## config.mk

```make
export PLATFORM = asap7
export DESIGN_NAME = dcache1_victim_queue
export DESIGN_NICKNAME = d
export VERILOG_FILES = /design/src/rtl/dcache1_victim_queue.sv
export SDC_FILE = /design/constraint.sdc
export NUM_CORES = 1
export LEC_CHECK = 0
export BUFFER_PORTS_ARGS = -buffer_cell BUFx4_ASAP7_75t_R
export CORE_MARGIN = 1
export CORE_UTILIZATION = 40
export CORNER = WC
export CTS_CLUSTER_SIZE = 24
export DETAILED_ROUTE_END_ITERATION = 8
export PLACE_DENSITY = 0.72
export SETUP_SLACK_MARGIN = 15.0
export SLEW_MARGIN = 20
export SYNTH_ARGS = -nofsm -noshare
export SYNTH_HDL_FRONTEND = slang
export SYNTH_SLANG_ARGS = --single-unit
```

## constraint.sdc

```tcl
# times in ps, capacitances in fF
create_clock -name clk -period 761 [get_ports clk]
set_clock_uncertainty 5 [all_clocks]
set_input_delay 38.05 -clock clk [delete_from_list [all_inputs] [get_ports clk]]
set_output_delay 38.05 -clock clk [all_outputs]
set_load 2 [all_outputs]
```

## src/rtl/dcache1_victim_queue.sv

```systemverilog
// dcache1_victim_queue: FIFO of dirty victim line addresses awaiting L2 write-back.
// Captures the victim driven on the shared wb_addr/wb_valid bus during a fill,
// presents entries in order on the L2 write-back port, and offers a snoop
// comparator so loads can detect a line that is still pending write-back.
// Ports:
//   clk, rst            clock (state updates on negedge), async active-high reset
//   in_wen/in_addr/     fill-cycle strobe, victim address, victim tag valid,
//   in_valid/in_dirty   victim dirty flag; only dirty valid victims are queued
//   fill_stall          queue is one entry from full (or full)
//   out_req/out_addr    head-of-queue write-back request and address
//   out_ack             L2 accepts the head entry
//   snoop_addr/hit      line address compare against all occupied entries
//   count               occupied entries, 0..DEPTH
//   ovf_err             sticky flag: a dirty victim was dropped on a full queue
module dcache1_victim_queue #(
    parameter int DEPTH  = 4,
    parameter int PTR_W  = 2,
    parameter int ADDR_W = 37
) (
    input  logic              clk,
    input  logic              rst,
    input  logic              in_wen,
    input  logic [ADDR_W-1:0] in_addr,
    input  logic              in_valid,
    input  logic              in_dirty,
    output logic              fill_stall,
    output logic              out_req,
    output logic [ADDR_W-1:0] out_addr,
    input  logic              out_ack,
    input  logic [ADDR_W-2:0] snoop_addr,
    output logic              snoop_hit,
    output logic [PTR_W:0]    count,
    output logic              ovf_err
);

    logic [ADDR_W-1:0] mem_q [DEPTH];
    logic [DEPTH-1:0]  vld_q, vld_d;
    logic [PTR_W-1:0]  wr_ptr_q, wr_ptr_d, rd_ptr_q, rd_ptr_d;
    logic [PTR_W:0]    cnt_q, cnt_d;
    logic              ovf_q, ovf_d;
    logic              enq, deq, full, accept;

    assign out_req    = cnt_q != '0;
    assign out_addr   = mem_q[rd_ptr_q];
    assign fill_stall = cnt_q >= (PTR_W+1)'(DEPTH-1);
    assign count      = cnt_q;
    assign ovf_err    = ovf_q;

    always_comb begin
        enq      = in_wen & in_valid & in_dirty;
        deq      = out_req & out_ack;
        full     = cnt_q == (PTR_W+1)'(DEPTH);
        // A full queue still accepts when the head drains on the same edge.
        accept   = enq & (~full | deq);
        wr_ptr_d = accept ? wr_ptr_q + PTR_W'(1) : wr_ptr_q;
        rd_ptr_d = deq ? rd_ptr_q + PTR_W'(1) : rd_ptr_q;
        cnt_d    = cnt_q + (PTR_W+1)'(accept) - (PTR_W+1)'(deq);
        ovf_d    = ovf_q | (enq & ~accept);
        vld_d    = vld_q;
        if (deq)
            vld_d[rd_ptr_q] = 1'b0;
        // When full and draining, wr_ptr equals rd_ptr: the slot is refilled.
        if (accept)
            vld_d[wr_ptr_q] = 1'b1;
    end

    always_comb begin
        snoop_hit = 1'b0;
        for (int i = 0; i < DEPTH; i++)
            snoop_hit = snoop_hit | (vld_q[i] & (mem_q[i][ADDR_W-1:1] == snoop_addr));
    end

    always_ff @(negedge clk or posedge rst) begin
        if (rst) begin
            for (int i = 0; i < DEPTH; i++)
                mem_q[i] <= '0;
            vld_q    <= '0;
            wr_ptr_q <= '0;
            rd_ptr_q <= '0;
            cnt_q    <= '0;
            ovf_q    <= 1'b0;
        end else begin
            if (accept)
                mem_q[wr_ptr_q] <= in_addr;
            vld_q    <= vld_d;
            wr_ptr_q <= wr_ptr_d;
            rd_ptr_q <= rd_ptr_d;
            cnt_q    <= cnt_d;
            ovf_q    <= ovf_d;
        end
    end

endmodule
```

==> reports/qor.yml, run 1 <==
route.vias.total: 13400
synth_async_sr_flop_share_pct: 100
hp-class: "register to register"
grt-ovfl-total: 0
timing.final.hold_violations: 0
final_setup_viols: 40
synth.distinct_cells: 33
timing.final.ws_setup_ps: -268
drcViolationCount: 0
fp.coreArea_um2: 359
slew_viol_final: 0
final-instance-count-excl-fill: 1799
failed_checks: "negative setup slack"
cts_made_buffers: 17
worst_ep_required_time_ps: 718
detail_route.wirelength_mm: 4.75
share_of_cells_above_drive_strength_1_pct: 44.3
wl_m3_mm: 2.25
count_of_maximum_capacitance_violations: 0
power.share.combinational_pct: 58.1
clock_sink_count: 160
standard_cell_rows: 70
wire_length_on_m4_um: 776
synth.avg_cell_area_um2: 0.144
n_antenna_cell: 0
rsz0062_at_grt: "yes"
cts.htree.levels: 4
via_per_instance_ratio: 7.44
critical_path_class: "register to primary output"
place_inst: 1583
design.die.area_um2: 444
power.density_cell_area_nw_per_um2: 8620
crit_path_start_kind: "register"
finalWeightedCongestion: 0.748
worst-slew-pin-transition_ps: 133
sw_frac_of_total_pct: 37.1
timing.critical_path.arrival_ps: 986
grt_pass1_vias: 12100
detailedPlacementHpwl_mm: 3.46
share_of_synthesized_area_occupied_by_flip_flops_and_latches_pct: 41.6
detail_route.wl_per_cell_um: 2.64
power.leakage_nw: 2130
holdBufCountCts: 0
design_power_mw: 1.78
numPortBuffers: 122
grt_pass1_wl_mm: 6.84
slew-limit-headroom_pct: 58.5
clock_tree.root_cell: "BUFx4"
most_used_flip_flop_cell_after_synthesis: "DFFASRHQNx1"
insertion_delay_ps: 146
yosysWarningCount: 1
detailedRoute.firstIterationViolations: 305
clk_pin_slew_worst_paths_ps: 19
num-nets-final: 1726
peakVddDrop_mv: 2.76
postSynthCellCount: 1009
mappedNetlistArea_um2: 146
power_report.internal_total_mw: 1.12
postRouteAntennaNets: 0
ctsLongestPathBuffers: 2
die_height_um: 21.1
pwr-share-seq_pct: 24.4
grt_max_degree: 45
routedLengthm2_mm: 1.48
postSynthRegisterBits: 160
reg2reg_slack_ps: 253
crit_path_end_kind: "primary output"
area_delta_synth_final_pct: 41.7
clock_tree_from_tritoncts: "built"
initial_utilization_pct: 40.5
run_status: "finished, violations left"
total_switching_power_mw: 0.660
clockPowerShare_pct: 17.6
drt_first_pass_iters: 4
floorplan.io_pins: 123
die_w_um: 21.1
cp_max_fo: 2
grt_util_all_layers_pct: 13.0
-- per-stage QoR --
step | setup WS [ps] | hold slack (ps) | setup TNS, ps | utilization [%] | instance area (um2)
global placement | -111 | 94.4 | -1212 | 50.7 | 182
finish | -268 | 94.7 | -5824 | 57.5 | 206
CTS | -271 | 94.9 | -5840 | 57.2 | 205
global route | -284 | 98.8 | -6411 | 57.5 | 206
detailed placement | -120 | 95.0 | -1476 | 50.7 | 182
floorplan | -76.3 | 73.1 | -80.2 | - | 153
-- worst max-delay path, cell delays in order, from the launching register on --
cell	delay, ps
DFFASRHQNx1	91
XNOR2x2	60
OR4x1	60
OR5x1	62
OR5x1	61
OA33x2	68
NAND2x2	24
BUFx6f	29
-- synth_stat cells (2+ instances only) --
master       instances  share of area [%]
AND2x2               2               0.12
AND3x1               2               0.12
AND4x1               2               0.14
AO21x1              57                3.4
AO221x1              8               0.80
AO22x1              27                2.4
BUFx2               54                2.7
BUFx3                8               0.48
BUFx5                2               0.16
BUFx6f               3               0.30
DFFASRHQNx1        160                 42
INVx1               69                2.1
NAND2x1            190                 11
NOR2x1              19                1.1
OA211x2             37                3.0
OA21x2             148                 10
OA222x2              2               0.24
OA33x2               2               0.20
OAI21x1             32                2.6
OAI22x1             24                2.4
OR2x2               32                1.9
OR3x1                4               0.24
OR4x1               32                2.2
OR5x1                7               0.56
XNOR2x1              2               0.24
XNOR2x2             77                8.5
-- state kept, by name, summed over array words and instances, names as in the netlist --
| name | cells |
|---|---|
| mem_q | 148 |
| vld_q | 4 |
| count | 3 |
| rd_ptr_q | 2 |
| wr_ptr_q | 2 |
| ovf_err | 1 |
-- cell usage in the layout (no fill, tap or decap), drive strengths merged, types with 33 or more instances in the layout --
| cell | synthesis | final |
|---|---|---|
| AO21 | 57 | 57 |
| XNOR2 | 79 | 79 |
| DFFASRHQN | 160 | 160 |
| BUF | 68 | 391 |
| OR4 | 33 | 33 |
| OA21 | 148 | 148 |
| OA211 | 37 | 37 |
| INV | 69 | 230 |
| NAND2 | 191 | 191 |
| TIEHI | 1 | 160 |
-- worst paths after layout --
kind / from / endpoint / cells after the start
max: mem_q[66] / snoop_hit / 7
min: ovf_err / ovf_err / 2
max reg2reg: count[1] / count[2] / 11
min reg2reg: ovf_err / ovf_err / 2
max in group asynchronous: rst / mem_q[118] / 3
min in group asynchronous: rst / count[1] / 2
-- metal layers --
metal	part of all wire, %	track usage, %
M2	31	27.4
M3	47	25.2
M4	16	6.30
M5	4.7	4.73
M6	0.17	0.144
M7	0.063	0.0772
-- power groups by stage --
stage	Sequential [mW]	Combinational, mW	Clock [mW]
after global placement	0.431	0.879	0.0365
after floorplan	0.458	0.549	0.0365
after global routing	0.437	1.06	0.333
final	0.433	1.03	0.313
after detailed placement	0.433	0.884	0.0365
after CTS	0.431	1.01	0.311
-- kinds of logic (layout without fill, tap and decap cells) --
group,count (synthesis),after routing,share of synthesized area (%)
other,1,160,0.0300
adders and majority gates,1,1,0.140
xor gates and xnor gates,79,79,8.72
DFF,160,160,41.6
and+or+nand+nor,292,292,18.1
AOI/OAI and AO/OA,339,339,25.6
buffers and inverters,137,628,5.80
-- cell type report --
cell class / count / area (um2)
fillers: 1808 / 153
multi-input cells: 711 / 78.1
flip-flops and latches: 160 / 60.7
repair buffers: 368 / 38.1
clock inverters: 169 / 9.51
tie cells: 160 / 7.00
clock buffers: 23 / 5.76
well taps: 140 / 4.08
inverters: 68 / 3.24
-- timing repair --
action	CTS	global route
pin swaps	5	5
endpoints found under the hold margin	0	0
resized for setup	150	26
gates cloned	10	0
setup endpoints to repair	43	43
setup buffers	14	3
Power figures use the tool's default switching activity.
==> run 2, diff against run 1 <==
BUFFER_PORTS_ARGS = -buffer_cell BUFx3_ASAP7_75t_R   (was -buffer_cell BUFx4_ASAP7_75t_R)
CORE_UTILIZATION = 24   (was 40)
GPL_TIMING_DRIVEN = 0   (was unset)
PLACE_DENSITY = 0.53   (was 0.72)
==> run 2 against run 1 <==
Effect of this change: the flow still finishes with violations (negative setup slack); die area up 60%; power down 7.2%; first-iteration DRC count up 0.33%; count of clock-buffer cells in the layout down 3; cell count down 6.3%; non-clock buffer count down 152; utilization down 25 points; wire length up 14%; combinational power down 20%; clock power up 5%; critical path depth unchanged; critical endpoint unchanged; largest power group unchanged.
==> reports/qor.yml, run 2 (synthesis gave the netlist of run 1 again) <==
crit_path_end_kind: "primary output"
grt_pass1_vias: 11300  # -6.6%
hp-class: "register to register"
crit_path_start_kind: "register"
route.vias.total: 12700  # -5.1%
slew-limit-headroom_pct: 46.9  # -12 points
final_setup_viols: 40  # unchanged
critical_path_class: "register to primary output"
worst-slew-pin-transition_ps: 170  # +37.3 ps
clock_tree_from_tritoncts: "built"
multi_input_comb_area_um2: 76.7  # -1.8%
slowest_delay_ps: 95  # +3 ps
timing.final.hold_violations: 0  # unchanged
wire_length_on_m4_um: 667  # -14%
count_of_maximum_capacitance_violations: 0  # unchanged
grt_pass1_wl_mm: 7.47  # +9.2%
clockPowerShare_pct: 19.9  # +2.3 points
pwr-share-seq_pct: 29.9  # +5.5 points
power.leakage_nw: 1880  # -12%
detail_route.wl_per_cell_um: 3.22  # +22%
cp_max_fo: 2  # unchanged
layout.filler_cells: 2890  # +60%
share_of_cells_above_drive_strength_1_pct: 36.9  # -7.4 points
grt_max_degree: 76  # +69%
routedLengthm2_mm: 2.01  # +36%
area_delta_synth_final_pct: 31.8
run_status: "finished, violations left"
final-instance-count-excl-fill: 1686  # -6.3%
rsz0062_at_grt: "yes"
peakVddDrop_mv: 2.51  # -9.1%
power.share.combinational_pct: 50.2  # -7.9 points
floorplan.io_pins: 123  # unchanged
worst_ep_required_time_ps: 718  # about the same
power_report.internal_total_mw: 1.02  # -9.0%
clock_sink_count: 160  # unchanged
layout.cells.most_common_list: "224 x INVx1, 188 x NAND2x1, 160 x DFFASRHQNx1, 160 x TIEHIx1, 148 x OA21x2"
n_antenna_cell: 0  # unchanged
wl_m3_mm: 2.50  # +11%
failed_checks: "negative setup slack"
detail_route.wirelength_mm: 5.43  # +14%
slew_viol_final: 0  # unchanged
layout.cells.most_common: "INVx1"
finalWeightedCongestion: 0.617  # -17%
num-nets-final: 1574  # -8.8%
standard_cell_rows: 90  # +29%
largest_register_ff_count: 148  # unchanged
via_per_instance_ratio: 7.53  # +1.2%
die_height_um: 26.6  # +26%
numPortBuffers: 112  # -8.2%
cts_made_buffers: 17  # unchanged
worst_path_max_delay_cell: "DFFASRHQNx1"
clock_tree.root_cell: "BUFx8"
design_power_mw: 1.65  # -7.2%
design.die.area_um2: 709  # +60%
drcViolationCount: 0  # unchanged
place_inst: 1462  # -7.6%
total_switching_power_mw: 0.633  # -4.1%
cts.htree.levels: 4  # unchanged
initial_utilization_pct: 24.4  # -16 points
sw_frac_of_total_pct: 38.3  # +1.2 points
path_common_cell: "OR5x1"
worstPathCellList: "XNOR2x2, OR4x1, OR5x1, OR5x1, OA33x2, NAND2x2, BUFx6f"
final_core_utilization_pct: 32.2  # -25 points
detailedPlacementHpwl_mm: 4.03  # +16%
ctsLongestPathBuffers: 2  # unchanged
sequential_cell_area_um2: 60.7  # unchanged
insertion_delay_ps: 138  # -8 ps
timing.critical_path.arrival_ps: 1001  # +15 ps
largest-register: "mem_q"
grt-ovfl-total: 0  # unchanged
fp.coreArea_um2: 597  # +66%
power.density_cell_area_nw_per_um2: 8600  # -0.24%
grt_util_all_layers_pct: 9.21  # -3.8 points
postRouteAntennaNets: 0  # unchanged
drt_first_pass_iters: 4  # unchanged
clk_pin_slew_worst_paths_ps: 14  # -6 ps
timing.final.ws_setup_ps: -283  # -14.8 ps
detailedRoute.firstIterationViolations: 306  # +0.33%
die_w_um: 26.6  # +26%
==> run 2: timing repair <==
action	in CTS	in global routing
gates cloned	7	4
pin swaps	12	6
setup buffers	22	3
endpoints found under the setup margin	41	43
gates resized for setup	102	17
hold buffers	0	0
==> run 2: power by group through the flow <==
| stage | Combinational [mW] | Sequential, mW | Clock (mW) |
|---|---|---|---|
| after detailed placement | 0.723 | 0.495 | 0.0365 |
| after CTS | 0.810 | 0.490 | 0.330 |
| after floorplan | 0.549 | 0.458 | 0.0365 |
| after global placement | 0.719 | 0.496 | 0.0365 |
| after global routing | 0.859 | 0.498 | 0.351 |
| final | 0.828 | 0.494 | 0.329 |
==> run 2: routing by layer <==
layer	GRT usage, %	share of wire (%)	up-vias
M4	3.98	12	218
M1	-	-	4259
M7	0	0	-
M3	17.2	46	1103
M5	3.77	4.7	2
M6	0	0	0
M2	20.5	37	7118
==> run 2: final timing paths <==
path	start	slack, ps	end	cells after the start
max in group asynchronous	rst	321	mem_q[137]	3
worst max-delay path	mem_q[66]	-283	snoop_hit	7
worst min-delay path	vld_q[2]	79	vld_q[2]	1
worst max register to register	count[0]	209	count[2]	12
worst min register to register	vld_q[2]	79	vld_q[2]	1
min in group asynchronous	rst	292	mem_q[34]	2
==> run 2: layout make-up <==
type                    count  area share [%]
clock inverters           171            4.66
flip-flops and latches    160            31.6
inverters                  68            1.72
clock buffers              20            3.33
tie cells                 160            3.65
plain buffers              66            4.38
well taps                 180            2.73
multi-input cells         711            40.0
repair buffers            150            7.98
==> run 2: worst max-delay path, delay by kind of cell (launching register included) <==
| family | cells | cell delay [ps] |
|---|---|---|
| and+or+nand+nor | 4 | 224 |
| AOI/OAI and AO/OA | 1 | 69 |
| DFF | 1 | 95 |
| xor gates and xnor gates | 1 | 67 |
| buffers and inverters | 1 | 30 |
==> run 2: through the flow <==
| stage | setup slack, ps | TNS, ps | hold WS [ps] | instance area (um2) |
|---|---|---|---|---|
| floorplan | -76.3 | -80.2 | 73.1 | 153 |
| global placement | -157 | -13433 | 76.7 | 168 |
| detailed placement | -156 | -9351 | 78.4 | 169 |
| CTS | -284 | -5613 | 78.1 | 191 |
| global route | -302 | -5852 | 79.4 | 192 |
| finish | -283 | -5195 | 78.6 | 192 |
==> run 3, diff against run 2 <==
SETUP_SLACK_MARGIN = 40.0   (was 15.0)
==> run 3 against run 2 <==
Effect of this change: sequential cell count did not move; clock power fell by 2%; first-iteration DRC count shrank 6.2%; sequential share of layout area about the same; count of clock-buffer cells in the layout grew 1; the flow still finishes with violations (negative setup slack); wire length is 0.37% lower; non-clock buffer count decreased by 3.
==> reports/qor.yml, run 3 (synthesis gave the netlist of run 1 again) <==
run_status: "finished, violations left"
failed_checks: "negative setup slack"
grt_pass1_wl_mm: 7.41  # -0.79%
detailedPlacementHpwl_mm: 4.06  # +0.94%
detail_route.wl_per_cell_um: 3.22  # -0.19%
grt_max_degree: 63  # -17%
share_of_cells_above_drive_strength_1_pct: 36.9  # about the same
peakVddDrop_mv: 2.18  # -13%
postRouteAntennaNets: 0  # unchanged
total_switching_power_mw: 0.625  # -1.2%
worst_path_max_delay_cell: "DFFASRHQNx1"
slew-limit-headroom_pct: 57.7  # +11 points
power_report.internal_total_mw: 1.02  # +0.20%
worst-slew-pin-transition_ps: 135  # -34.8 ps
design.die.area_um2: 709  # unchanged
slowest_delay_ps: 89  # -5 ps
grt_most_used_layer: "M2"
worstHoldEndpoint: "vld_q[2]"
detail_route.wirelength_mm: 5.41  # -0.37%
power.leakage_nw: 1910  # +1.8%
worstPathCellList: "XNOR2x2, OR4x1, OR5x1, OR5x1, OA33x2, NAND2x2, BUFx6f"
sw_frac_of_total_pct: 38.0  # -0.34 points
postPlaceCellArea_um2: 170  # +0.67%
cts_made_buffers: 17  # unchanged
dp_slack_ps: -149  # +6.09 ps
grt_util_all_layers_pct: 9.17  # -0.035 points
path_common_cell: "OR5x1"
floorplan.io_pins: 123  # unchanged
hp-class: "register to register"
rsz0062_at_grt: "yes"
grt_util_m2_pct: 19.9  # -0.62 points
pwr-share-seq_pct: 30.0  # about the same
ctsLongestPathBuffers: 2  # unchanged
area_delta_synth_final_pct: 31.7  # about the same
power.share.combinational_pct: 50.3  # about the same
final_setup_viols: 40  # unchanged
final-instance-count-excl-fill: 1683  # -0.18%
standard_cell_rows: 90  # unchanged
clk_pin_slew_worst_paths_ps: 13  # about the same
clock_tree.root_cell: "BUFx8"
count_of_maximum_capacitance_violations: 0  # unchanged
timing.final.ws_setup_ps: -278  # +5.33 ps
worst_ep_required_time_ps: 718  # about the same
clock_sink_count: 160  # unchanged
die_w_um: 26.6  # unchanged
hold-path-cell-count: 1  # unchanged
cp-startpoint: "mem_q[66]"
crit_path_end_kind: "primary output"
detailedRoute.firstIterationViolations: 287  # -6.2%
place_inst: 1462  # unchanged
fp.coreArea_um2: 597  # unchanged
critical_path_class: "register to primary output"
drcViolationCount: 0  # unchanged
layout.cells.most_common_list: "225 x INVx1, 190 x NAND2x1, 160 x DFFASRHQNx1, 160 x TIEHIx1, 148 x OA21x2"
num-nets-final: 1571  # -0.19%
n_antenna_cell: 0  # unchanged
drt_first_pass_iters: 4  # unchanged
clock_tree_from_tritoncts: "built"
largest_register_ff_count: 148  # unchanged
route.vias.total: 12600  # -0.65%
cts.htree.levels: 4  # unchanged
insertion_delay_ps: 134  # -4 ps
power.density_cell_area_nw_per_um2: 8570  # -0.30%
slew_viol_final: 0  # unchanged
r2r-end: "count[2]"
worst_hold_startpoint: "vld_q[2]"
timing.critical_path.arrival_ps: 996  # -5 ps
grt_pass1_vias: 11100  # -1.7%
largest-register: "mem_q"
cp_max_fo: 2  # unchanged
via_per_instance_ratio: 7.50  # -0.47%
die_height_um: 26.6  # unchanged
cp_delay_by_family_top: "simple AND/OR/NAND/NOR gates"
timing.final.hold_violations: 0  # unchanged
grt-ovfl-total: 0  # unchanged
crit_path_start_kind: "register"
finalWeightedCongestion: 0.625  # +1.3%
groute.layer.m3.usage_pct: 17.5  # +0.30 points
reg2reg_slack_ps: 213  # +4 ps
worst_r2r_startpoint: "count[0]"
design_area_um2: 192  # about the same
numPortBuffers: 112  # unchanged
layout.cells.most_common: "INVx1"
count_of_cells_along_the_worst_register_to_register_path: 12  # unchanged
clockPowerShare_pct: 19.6  # -0.3 points
bufs_and_invs_on_worst_path: 1  # unchanged
globalRoutem4Util_pct: 4.41  # +0.43 points
holdBufCountCts: 0  # unchanged
initial_utilization_pct: 24.4  # unchanged
[run 3: worst max-delay path by stage]
stage                           end  slack (ps)  cells past startpoint
after global placement    snoop_hit        -151                      7
after global routing      snoop_hit        -292                      7
final                     snoop_hit        -278                      7
after floorplan           snoop_hit         -76                      6
after CTS                 snoop_hit        -282                      7
after detailed placement  snoop_hit        -149                      7
[run 3: area by class of cell]
class / count / area, um2
plain buffers: 68 / 9.35
clock buffers: 21 / 6.59
clock inverters: 170 / 7.81
fillers: 2898 / 405
inverters: 68 / 3.28
multi-input cells: 711 / 76.9
flip-flops and latches: 160 / 60.7
well taps: 180 / 5.25
tie cells: 160 / 7.00
repair buffers: 145 / 15.1
[run 3: metrics by stage]
step | hold slack [ps] | setup TNS, ps | total power [mW] | utilization [%]
finish | 76.8 | -5257 | 1.65 | 32.1
global route | 81.0 | -5746 | 1.70 | 32.1
CTS | 78.2 | -5234 | 1.63 | 32.0
detailed placement | 78.5 | -6220 | 1.26 | 28.5
global placement | 78.4 | -8636 | 1.26 | 28.3
floorplan | 73.1 | -81.5 | 1.05 | -
[run 3: power by group through the flow]
stage	Combinational, mW	Sequential [mW]	Clock, mW
after floorplan	0.554	0.458	0.0365
after global placement	0.724	0.496	0.0365
after detailed placement	0.728	0.496	0.0365
final	0.828	0.494	0.323
after CTS	0.817	0.492	0.325
after global routing	0.858	0.499	0.345
[run 3: routing by layer]
metal | vias to the layer above | routed length, um
M5 | 2 | 224
M2 | 7110 | 1980
M6 | 0 | 0
M1 | 4251 | -
M3 | 1046 | 2570
M7 | - | 0
M4 | 209 | 632
[run 3: timing repair]
action,in CTS,in global routing
setup buffers,19,4
pin swaps,19,5
gates cloned,7,1
gates resized for setup,112,5
endpoints found under the setup margin,43,43
